<file path="src/rtl/intc_pkg.sv">
// Shared definitions for the priority interrupt controller: config register
// addresses, STAT field positions and FSM state encodings.
package intc_pkg;

  localparam int MAX_SRC = 16;

  localparam logic [1:0] ADDR_PEND = 2'd0;
  localparam logic [1:0] ADDR_MASK = 2'd1;
  localparam logic [1:0] ADDR_ISR  = 2'd2;
  localparam logic [1:0] ADDR_STAT = 2'd3;

  localparam int STAT_EOI_BIT   = 0;
  localparam int STAT_VALID_BIT = 4;
  localparam int STAT_BUSY_BIT  = 5;

  typedef enum logic [1:0] {
    ST_IDLE = 2'd0,
    ST_REQ  = 2'd1,
    ST_SERV = 2'd2
  } state_t;

endpackage

</file>
<file path="src/rtl/irq_sync_edge.sv">
// Per-bit two-flop synchronizer followed by a rising-edge detector.
// After reset the detector stays disarmed until the pipeline holds real
// samples, so a level already high at reset release never looks like an edge.
module irq_sync_edge #(
  parameter int WIDTH = 16
) (
  input  logic             clk,
  input  logic             reset,
  input  logic [WIDTH-1:0] din,
  output logic [WIDTH-1:0] rise
);

  logic [WIDTH-1:0] meta_r;
  logic [WIDTH-1:0] sync_r;
  logic [WIDTH-1:0] prev_r;
  logic [2:0]       fill_r;

  // Synchronizer stages, previous-sample flop and pipeline fill tracker.
  always_ff @(posedge clk or negedge reset) begin
    if (!reset) begin
      meta_r <= '0;
      sync_r <= '0;
      prev_r <= '0;
      fill_r <= 3'd0;
    end else begin
      meta_r <= din;
      sync_r <= meta_r;
      prev_r <= sync_r;
      fill_r <= {fill_r[1:0], 1'b1};
    end
  end

  assign rise = fill_r[2] ? (sync_r & ~prev_r) : '0;

endmodule

</file>
<file path="src/rtl/intc_priority.sv">
// Priority interrupt controller: latches IRQ rising edges into PEND, gates them
// with MASK, presents the lowest-index eligible source to the CPU as INT plus a
// cause code, and tracks the acknowledge / end-of-interrupt handshake.
module intc_priority
  import intc_pkg::*;
#(
  parameter int N_SRC = 16,
  parameter int ID_W  = 4
) (
  input  logic             clk,
  input  logic             reset,
  input  logic [N_SRC-1:0] irq_src,
  input  logic             cfg_we,
  input  logic [1:0]       cfg_addr,
  input  logic [31:0]      cfg_wdata,
  output logic [31:0]      cfg_rdata,
  output logic             int_o,
  output logic [31:0]      cause_o,
  input  logic             inta_i,
  input  logic             eoi_i
);

  localparam logic [15:0] SRC_MASK = 16'((33'd1 << N_SRC) - 33'd1);

  // Lowest set index wins; id 0 is the highest priority.
  function automatic logic [3:0] winner_of(input logic [15:0] req);
    logic [3:0] id;
    id = 4'd0;
    for (int i = 15; i >= 0; i--) begin
      if (req[i]) id = 4'(i);
      else        id = id;
    end
    return id;
  endfunction

  state_t          state_r;
  logic [ID_W-1:0] cur_id_r;
  logic [ID_W-1:0] cause_r;
  logic            int_r;
  logic [15:0]     pend_r;
  logic [15:0]     mask_r;
  logic [15:0]     isr_r;

  logic [N_SRC-1:0] rise_s;
  logic [15:0]      edge_s;
  logic [15:0]      wdata16_s;
  logic [15:0]      eligible_s;
  logic [ID_W-1:0]  winner_s;
  logic [15:0]      pend_cfg_s;
  logic [15:0]      pend_live_s;
  logic [15:0]      pend_nxt_s;
  logic [15:0]      mask_nxt_s;
  logic [15:0]      isr_nxt_s;
  logic             ack_s;
  logic             eoi_s;
  logic             serv_done_s;
  logic             withdraw_s;
  logic             busy_s;
  logic             valid_s;
  logic             unused_wdata_s;

  irq_sync_edge #(.WIDTH(N_SRC)) u_sync (
    .clk   (clk),
    .reset (reset),
    .din   (irq_src),
    .rise  (rise_s)
  );

  // Widen the edge pulses to the 16-bit register space; unused sources stay 0.
  always_comb begin
    edge_s = 16'd0;
    for (int i = 0; i < N_SRC; i++) begin
      edge_s[i] = rise_s[i];
    end
  end

  assign wdata16_s      = cfg_wdata[15:0] & SRC_MASK;
  assign unused_wdata_s = ^cfg_wdata[31:16];
  assign eligible_s     = pend_r & mask_r;
  assign winner_s       = ID_W'(winner_of(eligible_s));
  assign ack_s          = (state_r == ST_REQ) && inta_i;
  assign eoi_s          = eoi_i || (cfg_we && (cfg_addr == ADDR_STAT) && cfg_wdata[STAT_EOI_BIT]);
  assign serv_done_s    = (state_r == ST_SERV) && eoi_s;
  assign busy_s         = (state_r != ST_IDLE);
  assign valid_s        = (state_r == ST_REQ);

  // Next values of PEND/MASK/ISR: W1C and ack clears lose to a same-cycle edge.
  always_comb begin
    if (cfg_we && (cfg_addr == ADDR_PEND)) pend_cfg_s = pend_r & ~wdata16_s;
    else                                   pend_cfg_s = pend_r;

    if (cfg_we && (cfg_addr == ADDR_MASK)) mask_nxt_s = wdata16_s;
    else                                   mask_nxt_s = mask_r;

    pend_live_s = pend_cfg_s | edge_s;
    withdraw_s  = (state_r == ST_REQ) && !(pend_live_s[cur_id_r] && mask_nxt_s[cur_id_r]);

    pend_nxt_s = pend_cfg_s;
    if (ack_s) pend_nxt_s[cur_id_r] = 1'b0;
    else       pend_nxt_s = pend_cfg_s;
    pend_nxt_s = (pend_nxt_s | edge_s) & SRC_MASK;

    isr_nxt_s = isr_r;
    if (ack_s)            isr_nxt_s[cur_id_r] = 1'b1;
    else if (serv_done_s) isr_nxt_s[cur_id_r] = 1'b0;
    else                  isr_nxt_s = isr_r;
  end

  // PEND, MASK and ISR storage.
  always_ff @(posedge clk or negedge reset) begin
    if (!reset) begin
      pend_r <= 16'd0;
      mask_r <= 16'd0;
      isr_r  <= 16'd0;
    end else begin
      pend_r <= pend_nxt_s;
      mask_r <= mask_nxt_s;
      isr_r  <= isr_nxt_s & SRC_MASK;
    end
  end

  // Request / service FSM with registered INT and cause outputs.
  always_ff @(posedge clk or negedge reset) begin
    if (!reset) begin
      state_r  <= ST_IDLE;
      cur_id_r <= '0;
      cause_r  <= '0;
      int_r    <= 1'b0;
    end else begin
      case (state_r)
        ST_IDLE: begin
          if (eligible_s != 16'd0) begin
            cur_id_r <= winner_s;
            cause_r  <= winner_s;
            int_r    <= 1'b1;
            state_r  <= ST_REQ;
          end else begin
            int_r <= 1'b0;
          end
        end
        ST_REQ: begin
          if (ack_s) begin
            int_r   <= 1'b0;
            state_r <= ST_SERV;
          end else if (withdraw_s) begin
            int_r   <= 1'b0;
            state_r <= ST_IDLE;
          end else begin
            int_r <= 1'b1;
          end
        end
        ST_SERV: begin
          int_r <= 1'b0;
          if (serv_done_s) state_r <= ST_IDLE;
          else             state_r <= ST_SERV;
        end
        default: begin
          int_r   <= 1'b0;
          state_r <= ST_IDLE;
        end
      endcase
    end
  end

  assign int_o   = int_r;
  assign cause_o = {{(32-ID_W){1'b0}}, cause_r};

  // Configuration read mux.
  always_comb begin
    case (cfg_addr)
      ADDR_PEND: cfg_rdata = {16'd0, pend_r};
      ADDR_MASK: cfg_rdata = {16'd0, mask_r};
      ADDR_ISR:  cfg_rdata = {16'd0, isr_r};
      ADDR_STAT: begin
        cfg_rdata = 32'd0;
        cfg_rdata[STAT_BUSY_BIT]  = busy_s;
        cfg_rdata[STAT_VALID_BIT] = valid_s;
        cfg_rdata[ID_W-1:0]       = cur_id_r;
      end
      default:   cfg_rdata = 32'd0;
    endcase
  end

endmodule
</file>
<file path="config.mk">
export PLATFORM = asap7
export DESIGN_NAME = intc_priority
export DESIGN_NICKNAME = d
export VERILOG_FILES = /design/src/rtl/intc_pkg.sv /design/src/rtl/irq_sync_edge.sv /design/src/rtl/intc_priority.sv
export SDC_FILE = /design/constraint.sdc
export NUM_CORES = 1
export LEC_CHECK = 0
export BUFFER_PORTS_ARGS = -buffer_cell BUFx3_ASAP7_75t_R
export CAP_MARGIN = 20
export CORE_MARGIN = 1.2
export CORE_UTILIZATION = 50
export CORNER = BC
export DETAILED_ROUTE_END_ITERATION = 6
export PLACE_DENSITY_LB_ADDON = 0.15
export SYNTH_ARGS = -nofsm -noshare
export SYNTH_HDL_FRONTEND = slang
export SYNTH_HIERARCHICAL = 1
export SYNTH_MINIMUM_KEEP_SIZE = 0
export SYNTH_SLANG_ARGS = --single-unit
</file>
<file path="constraint.sdc">
# times in ps, capacitances in fF
create_clock -name clk -period 500 [get_ports clk]
set_input_delay 100 -clock clk [delete_from_list [all_inputs] [get_ports clk]]
set_output_delay 100 -clock clk [all_outputs]
set_load 0.5 [all_outputs]
</file>
* Word-level counts from Yosys, hierarchy flattened
Cells that the tools add are included.
** Word-level totals
- Output and inout port bits :: 65
- Bits of input ports :: 55
- Bits in latches :: 0
- Memories kept :: 0
- Memory bits (writable) :: 0
- ROM bits :: 0
- Bits in registers :: 106
** Operators by class
- $mul :: 0
- Multiplexer cells :: 38
- Div/mod/pow operators :: 0
- Equal/unequal tests :: 7
- Bitwise operators :: 11
- Reduce and logical (&&, ||, !) cells :: 18
- Shifts and indexed selects :: 0
- $add $sub $neg :: 0
- $lt $le $gt $ge :: 2
** Operators with widths (count)
- 32-bit case mux with 4 select lines :: 1
- 16-bit two-way mux :: 6
- 16-bit bitwise AND :: 5
- 4-bit two-way mux :: 16
- 16-bit inverter :: 3
- 16-bit OR :: 3
- 16-bit nonzero test :: 1
- 1-bit logical AND :: 9
- 1-bit binary-select mux with 4-bit select :: 2
- 2-bit two-way mux :: 4
- 2-bit equality test (second input constant) :: 3
- 1-bit two-way mux :: 6
- 2-bit case mux with 3 select lines :: 1
- 4-bit by 5-bit < comparator with 1-bit output (second input constant) :: 1
- 1-bit demux with 4-bit select :: 1
- 2-bit by 1-bit equality test with 1-bit output (second input constant) :: 2
- 4-bit by 1-bit greater-or-equal comparator with 1-bit output (second input constant) :: 1
- 2-bit zero test :: 2
- 2-bit AND reduction :: 2
- 2-bit nonzero test :: 2
- 3-bit inequality test (second input constant) :: 1
- 2-bit inequality test (second input constant) :: 1
- 1-bit case mux with 2 select lines :: 1
- 1-bit zero test :: 1
- 1-bit logical OR :: 1

* Depth between registers and ports, before layout
Gate-level depths: netlist of the first run.
- Word-level depth :: 17
- Mapped depth :: 10
- Gate-level depth less buffers :: 9

* By module
The synthesis of the first run kept the hierarchy.
** By module, submodules not included
- intc_priority :: instances 1, area an instance 59.180 µm², cells an instance 479, sequential area each 20.849 µm²
- irq_sync_edge :: instances 1, area an instance 22.759 µm², cells an instance 104, sequential area each 19.333 µm²

* Worst setup path before layout of the first run
OpenSTA, ideal clock, no wires.
- Path type :: in2out
- Start :: input port cfg_addr[1]
- End :: output port cfg_rdata[10]
- Buffers on the path :: 3
- Required time :: 400.0 ps
- Stages on the path :: 5
- Arrival :: 217.2 ps
- Path slack :: 182.8 ps
- Path through :: BUFx4f -> BUFx3 -> BUFx2 -> NAND2x1 -> OAI22x1
** Between the ends
- Longest elaborated chain between the ends :: 2
- Elaborated cells between the ends (all ways) :: 5
- Classes of those cells :: 3 x eq/ne; 1 x mux; 1 x reduce/logical
** RTL lines
- start, declared :: RTL line intc_priority.sv:14 : input logic [1:0] cfg_addr,
- 2-bit equality test (tied with other cells) :: RTL line intc_priority.sv:170 : case (cfg_addr)
- 32-bit case mux with 4 select lines (*) :: RTL line intc_priority.sv:170
- end, declared :: RTL line intc_priority.sv:16 : output logic [31:0] cfg_rdata,
Mark *: on every way between the ends. The rest lies on a longest branch, timed or not. The select of a mux whose other input is x is not followed.

* Worst setup path in the final report of the first run
- Start :: input port cfg_addr[0]
- End :: output port cfg_rdata[7]
Same word-level chain as after synthesis.

==> results of run 1 <==
[sequential cells by signal (all words and copies together) (netlist names)]
signal	cells
pend_r	16
state_r	2
int_o	1
mask_r	16
u_sync/meta_r	16
isr_r	16
u_sync/prev_r	16
u_sync/sync_r	16
cause_r	4
u_sync/fill_r	3
[per-stage QoR]
| stage | total power, mW | cells | worst slack, ps |
|---|---|---|---|
| global route | 1.064 | 832 | 93.58 |
| global placement | 0.8587 | 815 | 105.3 |
| floorplan | 0.7866 | 731 | 182.8 |
| finish | 1.030 | 832 | 100.4 |
| detailed placement | 0.8645 | 816 | 103.6 |
| CTS | 1.029 | 832 | 103.5 |
[final timing paths]
kind	startpoint	to	slack [ps]
max reg2reg	cause_r[0]$_DFFE_PN0P_	state_r[0]$_DFFE_PN0P_	251
max	cfg_addr[0]	cfg_rdata[7]	100
max in group asynchronous	reset	u_sync/prev_r[4]$_DFF_PN0_	377
min in group asynchronous	reset	isr_r[1]$_DFFE_PN0P_	48
min reg2reg	u_sync/meta_r[15]$_DFF_PN0_	u_sync/sync_r[15]$_DFF_PN0_	29
min	u_sync/meta_r[15]$_DFF_PN0_	u_sync/sync_r[15]$_DFF_PN0_	29
[cell type report]
| type | count | area [µm²] |
|---|---|---|
| Tap cell | 92 | 2.683 |
| Tie cell | 151 | 6.605 |
| Sequential cell | 106 | 40.18 |
| Fill cell | 874 | 65.03 |
| Clock buffer | 10 | 0.9914 |
| Inverter | 91 | 4.039 |
| Clock inverter | 6 | 1.006 |
| Timing Repair Buffer | 61 | 5.570 |
| Multi-Input combinational cell | 315 | 32.18 |
[cell families (layout without fill, tap and decap cells)]
family / Yosys count / count (layout) / synth area share
buffers and inverters: 159 / 168 / 0.1153
other: 3 / 151 / 0.001601
flip-flops: 106 / 106 / 0.4904
AND/OR/NAND/NOR: 150 / 150 / 0.1683
AO/OA/AOI/OAI: 165 / 165 / 0.2244
[power by group through the flow]
stage                     logic [mW]  registers (mW)  clock network, mW
after floorplan                0.373           0.414                  0
after global placement         0.428           0.431                  0
after detailed placement       0.432           0.432                  0
after CTS                      0.434           0.423              0.172
after global routing           0.455           0.428              0.181
final                          0.436           0.424              0.170
[critical path: cells and delay by family]
family                 cells  cell delay (ps)
AO/OA/AOI/OAI              1               18
AND/OR/NAND/NOR            1               67
buffers and inverters      3              107
[per-layer routing]
| layer | vias up | wire length (µm) | GRT usage |
|---|---|---|---|
| M1 | 2077 | - | - |
| M2 | 3095 | 573 | 0.1998 |
| M3 | 456 | 841 | 0.1881 |
| M4 | 74 | 210 | 0.02550 |
| M5 | 0 | 77 | 0.03298 |
| M6 | 0 | 0 | 0 |
| M7 | - | 0 | 0 |
[layout by cell type, fill, tap and decap left out, drive strengths merged]
cell       Yosys  layout
TIEHI          2     107
DFFASRHQN    106     106
INV           91      95
BUF           68      71
AO21          55      55
TIELO          1      44
NAND2         39      39
OA21          28      28
OA211         28      28
AND2          23      23
OR4           20      20
AND3          20      20
NOR2          18      18
OR3           17      17
AOI21         17      17
OAI22         12      12
AO221         12      12
OR2            9       9
AO22           5       5
AO32           3       3
OA222          3       3
AND4           2       2
NOR3           2       2
CKINVDC        0       2
AOI211         1       1
OA31           1       1
==> impl_metrics.csv, run 1 <==
group,metric,value,unit
run_status,status,"complete, no violations",
sta,worst_slew_pin_slew,133.1,ps
final_layout,drive_gt1_frac,0.2500,
floorplanning,fp.dieW,15.20,µm
clock_network,clk_latency,51,ps
yosys,yosys_warnings,33,
floorplanning,core,158.3,µm²
worst_setup_path,slowest_stage,"NAND2x1",
sta,clock.fmax,2503,MHz
global_route,grt_max_degree,62,
clock_network,cts_sinks,106,
yosys,synth_cells,583,
worst_setup_path,crit_path_end_kind,"output pin",
hold_path,hold_depth,1,
global_route,grt_pass1_wl,2.656,mm
final_layout,finish.utilization,0.5892,
power_and_ir_drop,irDropWorstVdd,3.195,mV
yosys,synth_top_area_frac,0.4904,
worst_setup_path,r2r_cells,7,
yosys,async_reset_ff_frac,1.000,
yosys,ys_types,35,
placed_design,gp_congestion,0.5832,
global_route,grt-ovfl-total,0,
power_and_ir_drop,combPwrFrac,0.424,
clock_network,clock_path_buffers,2,
sta,fin_crit_sh,0.7991,
clock_network,path_clk_slew,24,ps
power_and_ir_drop,swShare,0.3867,
clock_network,cts-htree-levels,3,
worst_setup_path,worstSetupStartpointType,"input pin",
yosys,synthTopCellsByCount,"106 x DFFASRHQNx1, 89 x INVx1, 61 x BUFx2",
floorplanning,num_rows,46,
job,maxCapViolCount,0,
hold_path,min_path_type,"register to register",
worst_setup_path,crit_path_cell_trace,"BUFx3, INVx1, NAND2x1, OAI22x1, BUFx3",
power_and_ir_drop,p_seq_frac,0.412,
yosys,synth_seq_cells,106,
route,drt_iter0_markers,202,
yosys,yosysMostFrequentCell,"DFFASRHQNx1",
yosys,post-synth-top-area-cell,"DFFASRHQNx1",
placed_design,hpwlAfterDp,1.315,mm
worst_setup_path,setup.worst_path.class,"input pin to output pin",
clock_network,post-cts-setup-buffer-count,0,
route,drc,0,
yosys,synth_area,81.94,µm²
yosys,yosysSeqAreaShare,0.4904,
global_route,grt_pass1_vias,5254,
sta,setup_violations,0,
sta,finalMaxSlewViolations,0,
clock_network,clockRootBuffer,"BUFx4",
floorplanning,start_util,0.5177,
route,wl,1.704,mm
yosys,avgSynthCellArea,0.1405,µm²
floorplanning,io_pins,120,
route,via_per_inst,6.853,
global_route,grt_use_total,0.09119,
route,antenna_left,0,
route,wl_per_cell,2.048,µm
worst_setup_path,cpMostUsedCell,"BUFx3",
yosys,ys.flop_type,"DFFASRHQNx1",
placed_design,portBuffers,59,
sta,rsz0062_at_grt,"no",
final_layout,fin_area,93.25,µm²
yosys,synth_area_leaders,"DFFASRHQNx1 49%, AO21x1 5.7%, BUFx2 5.4%",
sta,hold_viol,0,
floorplanning,fp.dieH,15.20,µm
sta,layout_min_cycle_time,399.6,ps
power_and_ir_drop,power.share.clock,0.165,
power_and_ir_drop,p_int,631.7,µW
worst_setup_path,cp.arrival,300,ps
clock_network,holdBufCountCts,0,
power_and_ir_drop,power.switching,398.3,µW
clock_network,cts_repair_resize_count,0,
sta,fin_skew,3.938,ps
worst_setup_path,worstPathMaxFanout,37,
clock_network,cts_tree,"built",
power_and_ir_drop,p_leak,42.84,nW
placed_design,placed_area,91.26,µm²
worst_setup_path,crit_path_max_incr_delay,67,ps
power_and_ir_drop,power-per-cell-area,11050,mW/mm²
sta,max_slew_margin,0.5842,
sta,setup_tns,0,ps
final_layout,nets,790,
clock_network,cts_buffers,9,
floorplanning,dieArea,231.1,µm²
route,first_pass_iters,4,
sta,hold_slack,29.39,ps
final_layout,area_delta_synth_final,13.81,%
route,vias,5702,
final_layout,diodes,0,
worst_setup_path,crit_required,400,ps
Power figures use the tool's default switching activity.
==> run 2: changes to the inputs <==
Settings changed: ABC_AREA from default to 1.
Clock period 500 ps to 387 ps, I/O delays scaled along.
==> run 2 against run 1 <==
Clock skew fell by 0.21 ps. Hold slack got worse by 7.6 ps. Critical endpoint is now cfg_rdata[2]. Largest power group unchanged. Sequential power rose by 26%. Global-route usage fell by 0.38 points. Count of clock-buffer cells in the layout rose by 2. Register-to-register slack got worse by 110 ps. Largest cell class unchanged.
==> impl_metrics.csv, run 2 <==
group,metric,value,unit
run_status,status,"complete, no violations",
sta,hold_viol,0,
clock_network,clock_path_buffers,2,
worst_setup_path,crit_path_cell_trace,"INVx1, AO22x1, AO221x1, BUFx3",
route,antenna_left,0,
worst_setup_path,crit_start,"cause_r[2]$_DFFE_PN0P_",
yosys,ys.flop_type,"DFFASRHQNx1",
clock_network,cts_buffers,9,
yosys,post-synth-top-area-cell,"DFFASRHQNx1",
route,drc,0,
final_layout,nets,831,
yosys,synthTopCellsByCount,"146 x INVx1, 106 x DFFASRHQNx1, 65 x AO21x1",
route,wl,1.636,mm
clock_network,cts_tree,"built",
power_and_ir_drop,irDropWorstVdd,3.793,mV
yosys,synth_seq_cells,106,
route,drt_iter0_markers,140,
sta,clock.fmax,3296,MHz
sta,setup_tns,0,ps
route,first_pass_iters,4,
sta,worst_slew_pin_slew,216.6,ps
floorplanning,fp.dieW,15.35,µm
yosys,yosysMostFrequentCell,"INVx1",
worst_setup_path,reg2reg_from,"cause_r[0]$_DFFE_PN0P_",
global_route,grt_pass1_wl,2.561,mm
clock_network,clockRootBuffer,"BUFx4",
placed_design,place_inst,859,
job,maxCapViolCount,0,
final_layout,multi_input_area,31.70,µm²
final_layout,final-seq-area,40.18,µm²
sta,layout_min_cycle_time,303.4,ps
floorplanning,fp.dieH,15.35,µm
final_layout,fillers,913,
worst_setup_path,reg2reg_setup_slack,144,ps
yosys,avgSynthCellArea,0.1363,µm²
route,via_per_inst,6.318,
worst_setup_path,cp_top_family,"flip-flops",
sta,fin_skew,3.733,ps
route,vias,5528,
yosys,yosys_warnings,33,
yosys,yosysSeqAreaShare,0.4792,
sta,finalMaxSlewViolations,0,
worst_setup_path,crit_path_end_kind,"output pin",
clock_network,cts_repair_resize_count,0,
sta,max_slew_margin,0.3230,
worst_setup_path,worstPathMaxFanout,8,
floorplanning,dieArea,235.6,µm²
worst_setup_path,cp.arrival,226,ps
yosys,synth_area,83.85,µm²
yosys,synth_top_area_frac,0.4792,
final_layout,layout_commonest_cell,"INVx1",
yosys,synth_cells,615,
final_layout,drive_gt1_frac,0.1716,
yosys,ys_types,29,
global_route,grt_max_degree,70,
yosys,synth_area_leaders,"DFFASRHQNx1 48%, INVx1 7.6%, AO21x1 6.8%",
sta,setup_violations,0,
worst_setup_path,crit_required,310,ps
route,wl_per_cell,1.870,µm
power_and_ir_drop,total_power,1.395,mW
clock_network,post-cts-setup-buffer-count,0,
placed_design,portBuffers,59,
worst_setup_path,crit_cells,4,
worst_setup_path,worstSetupStartpointType,"register",
final_layout,area_delta_synth_final,13.77,%
clock_network,path_clk_slew,24,ps
clock_network,cts_sinks,106,
power_and_ir_drop,p_leak,40.35,nW
final_layout,finish.utilization,0.5825,
global_route,grt_use_total,0.08736,
placed_design,hpwlAfterDp,1.270,mm
sta,rsz0062_at_grt,"no",
global_route,grt_pass1_vias,5157,
final_layout,final_cell_count_no_fill,875,
clock_network,holdBufCountCts,0,
clock_network,clk_latency,51,ps
worst_setup_path,rr_endpoint,"int_o$_DFF_PN0_",
power_and_ir_drop,power-per-cell-area,14620,mW/mm²
yosys,async_reset_ff_frac,1.000,
floorplanning,num_rows,47,
final_layout,diodes,0,
hold_path,min_path_type,"input pin to register",
global_route,grt-ovfl-total,0,
floorplanning,io_pins,120,
worst_setup_path,crit_buf_inv,2,
floorplanning,core,163.8,µm²
worst_setup_path,setup.worst_path.class,"register to output pin",
final_layout,final_cell_mix,"146 x INVx1, 107 x TIEHIx1, 106 x DFFASRHQNx1",
floorplanning,start_util,0.5120,
placed_design,gp_congestion,0.5608,
worst_setup_path,crit_path_max_incr_delay,68,ps
worst_setup_path,cp-endpoint,"cfg_rdata[2]",
worst_setup_path,slowest_stage,"DFFASRHQNx1",
worst_setup_path,r2r_cells,8,
sta,hold_slack,21.76,ps
clock_network,cts-htree-levels,3,
sta,fin_crit_sh,0.7839,
-- run 2: cell count changes in the layout (fill, tap and decap cells not counted), moves of 12 or more --
| cell | change |
|---|---|
| OAI21x1 | +35 |
| OA211x2 | -28 |
| AO21x1 | +12 |
| AOI21x1 | -12 |
| OA21x2 | -17 |
| AND3x1 | +16 |
| OR4x1 | -12 |
| AO22x1 | +12 |
| OR3x1 | -17 |
| INVx1 | +57 |
| NAND2x1 | +12 |
-- run 2: stage by stage --
stage	setup slack [ps]	instance area [µm²]
detailed placement	92.25	93.44
global route	75.64	95.40
CTS	83.91	95.40
floorplan	138.5	90.32
finish	83.63	95.40
global placement	95.68	93.44
-- run 2: final cells by class --
cell class	instances	area share
tie cells	151	0.06923
clock inverters	4	0.006419
multi-input cells	294	0.3323
well taps	94	0.02873
flip-flops and latches	106	0.4212
repair buffers	62	0.05747
inverters	152	0.07061
clock buffers	12	0.01406
-- run 2: worst min path at each step --
stage	slack (ps)	start	cells after the start	end
2_1_floorplan	31	u_sync/fill_r[0]$_DFF_PN0_	1	u_sync/fill_r[1]$_DFF_PN0_
4_1_cts	21	irq_src[13]	1	u_sync/meta_r[13]$_DFF_PN0_
5_1_grt	18	irq_src[7]	1	u_sync/meta_r[7]$_DFF_PN0_
6_report	22	irq_src[13]	1	u_sync/meta_r[13]$_DFF_PN0_
3_5_place_dp	31	u_sync/meta_r[15]$_DFF_PN0_	1	u_sync/sync_r[15]$_DFF_PN0_
3_3_place_gp	31	u_sync/meta_r[10]$_DFF_PN0_	1	u_sync/sync_r[10]$_DFF_PN0_
-- run 2: cells by family (layout without fill, tap and decap cells) --
group | after synthesis | in the layout | synth area share
DFF | 106 | 106 | 0.4792
AOI/OAI and AO/OA | 149 | 149 | 0.1888
buffers and inverters | 212 | 230 | 0.1412
and+or+nand+nor | 145 | 145 | 0.1892
other | 3 | 151 | 0.001565
-- run 2: report_power, final --
group	switching, mW	total (mW)	internal, mW
clock network	0.142	0.233	0.0909
logic	0.374	0.627	0.252
registers	0.0691	0.535	0.466
total	0.585	1.39	0.809
-- run 2: routing by layer --
metal	vias to the layer above	wire (µm)	track usage	part of all wire
M4	56	210	0.02766	0.13
M6	0	0	0	0
M3	412	782	0.1742	0.48
M5	0	62	0.02936	0.038
M7	-	0	0	0
M1	2037	-	-	-
M2	3023	580	0.1972	0.35
-- run 2: worst reg2reg max path, delay by kind of cell (launching register included) --
kind            cells  stage delay (ps)
compound gates      4               53
buf+inv             2               63
flops               1               58
simple gates        2               57
==> run 3: changes to the inputs <==
Clock period 387 ps to 300 ps, I/O delays scaled along.
==> run 3 against run 2 <==
Cell area rose by 0.63%. Total power increased by 29%. Clock power increased by 25%. Die area stayed put. Non-clock buffer count rose by 6. Flip-flop and latch count unchanged. Largest cell class unchanged.
==> impl_metrics.csv, run 3 (synthesized netlist as in run 2, its figures left out) <==
group,metric,value,unit
placed_design,gp_congestion,0.5875,
clock_network,cts_buffers,9,
run_status,status,"complete, no violations",
floorplanning,fp.dieH,15.35,µm
final_layout,final_cell_count_no_fill,881,
clock_network,post-cts-setup-buffer-count,0,
worst_setup_path,crit_path_end_kind,"output pin",
route,antenna_left,0,
sta,setup_violations,0,
clock_network,cts_tree,"built",
final_layout,diodes,0,
route,via_per_inst,6.300,
power_and_ir_drop,p_leak,40.68,nW
sta,hold_viol,0,
route,drt_iter0_markers,172,
hold_path,min_path_type,"input pin to register",
final_layout,layout_commonest_cell,"INVx1",
final_layout,area_delta_synth_final,14.48,%
global_route,grt_pass1_wl,2.614,mm
power_and_ir_drop,power-per-cell-area,18790,mW/mm²
clock_network,cts_repair_resize_count,0,
worst_setup_path,setup.worst_path.class,"register to output pin",
clock_network,holdBufCountCts,0,
floorplanning,io_pins,120,
final_layout,drive_gt1_frac,0.1779,
sta,fin_skew,4.323,ps
placed_design,portBuffers,59,
clock_network,clockRootBuffer,"BUFx4",
sta,fin_crit_sh,0.8926,
sta,layout_min_cycle_time,267.8,ps
placed_design,hpwlAfterDp,1.281,mm
route,first_pass_iters,3,
clock_network,path_clk_slew,24,ps
route,wl_m4,199,µm
floorplanning,dieArea,235.6,µm²
clock_network,cts-htree-levels,3,
power_and_ir_drop,irDropWorstVdd,5.110,mV
job,maxCapViolCount,0,
final_layout,nets,837,
clock_network,clk_latency,51,ps
final_layout,final_cell_mix,"146 x INVx1, 107 x TIEHIx1, 106 x DFFASRHQNx1",
floorplanning,num_rows,47,
clock_network,cts_sinks,106,
route,drc,0,
sta,max_slew_margin,0.7131,
worst_setup_path,worstSetupStartpointType,"register",
route,wl_per_cell,1.885,µm
sta,finalMaxSlewViolations,0,
floorplanning,fp.dieW,15.35,µm
sta,rsz0062_at_grt,"no",
global_route,grt_max_degree,52,
worst_setup_path,cp.arrival,208,ps
placed_design,place_inst,865,
clock_network,clock_path_buffers,2,
global_route,grt_use_total,0.08881,
global_route,grt-ovfl-total,0,
worst_setup_path,crit_required,240,ps
global_route,grt_pass1_vias,5247,
sta,worst_slew_pin_slew,91.80,ps
route,vias,5550,
route,wirelength_m2,600,µm
route,wl,1.661,mm
sta,setup_tns,0,ps
route,dr_wl_m3,800,µm
sta,clock.fmax,3734,MHz
floorplanning,start_util,0.5120,
floorplanning,core,163.8,µm²
worst_setup_path,worstPathMaxFanout,9,
[run 3: layout make-up]
cell class	count	area (µm²)
fill	911	67.78
clock inverter	7	1.108
sequential	106	40.18
tap	94	2.741
multi-input combinational	294	31.70
clock buffer	9	0.9185
timing repair buffer	68	6.007
inverter	152	6.736
tie	151	6.605
[run 3: stage by stage]
| stage | area [µm²] | hold WS, ps | util | total power [mW] | setup slack, ps |
|---|---|---|---|---|---|
| after floorplan | 90.32 | 30.83 | - | 1.367 | 86.31 |
| after global placement | 93.97 | 30.89 | 0.5738 | 1.511 | 56.63 |
| after detailed placement | 93.97 | 31.05 | 0.5738 | 1.520 | 55.07 |
| after CTS | 95.99 | 2.576 | 0.5861 | 1.803 | 33.33 |
| after global routing | 95.99 | 0.4926 | 0.5861 | 1.867 | 26.62 |
| final | 95.99 | 4.297 | 0.5861 | 1.804 | 32.23 |
[run 3: worst paths after layout]
| check | start | to | slack [ps] | depth (start not counted) |
|---|---|---|---|---|
| setup / recovery | cause_r[3]$_DFFE_PN0P_ | cfg_rdata[3] | 32 | 4 |
| min in group asynchronous | reset | mask_r[10]$_DFF_PN0_ | 14 | 1 |
| max in group asynchronous | reset | u_sync/sync_r[6]$_DFF_PN0_ | 209 | 2 |
| setup reg to reg | cause_r[0]$_DFFE_PN0P_ | state_r[0]$_DFFE_PN0P_ | 83 | 8 |
| hold / removal | irq_src[13] | u_sync/meta_r[13]$_DFF_PN0_ | 4 | 1 |
| hold reg to reg | u_sync/meta_r[15]$_DFF_PN0_ | u_sync/sync_r[15]$_DFF_PN0_ | 29 | 1 |
[run 3: critical path: stages (launching register included)]
cell and delay [ps]:
DFFASRHQNx1 71, INVx2 25, AO22x1 24, AO221x1 22, BUFx3 13
[run 3: metal layers]
layer | up-vias | track usage | share of wire
M7 | - | 0 | 0
M3 | 408 | 0.1820 | 0.48
M2 | 3033 | 0.1965 | 0.36
M5 | 0 | 0.02707 | 0.037
M6 | 0 | 0 | 0
M1 | 2049 | - | -
M4 | 60 | 0.02850 | 0.12
[run 3: report_power, final]
part	total (mW)	switching [mW]	leakage (nW)	internal (mW)
clock	0.291	0.198	1.26	0.0929
sequential	0.690	0.0890	12.6	0.601
combinational	0.823	0.489	26.8	0.334
total	1.80	0.776	40.7	1.03
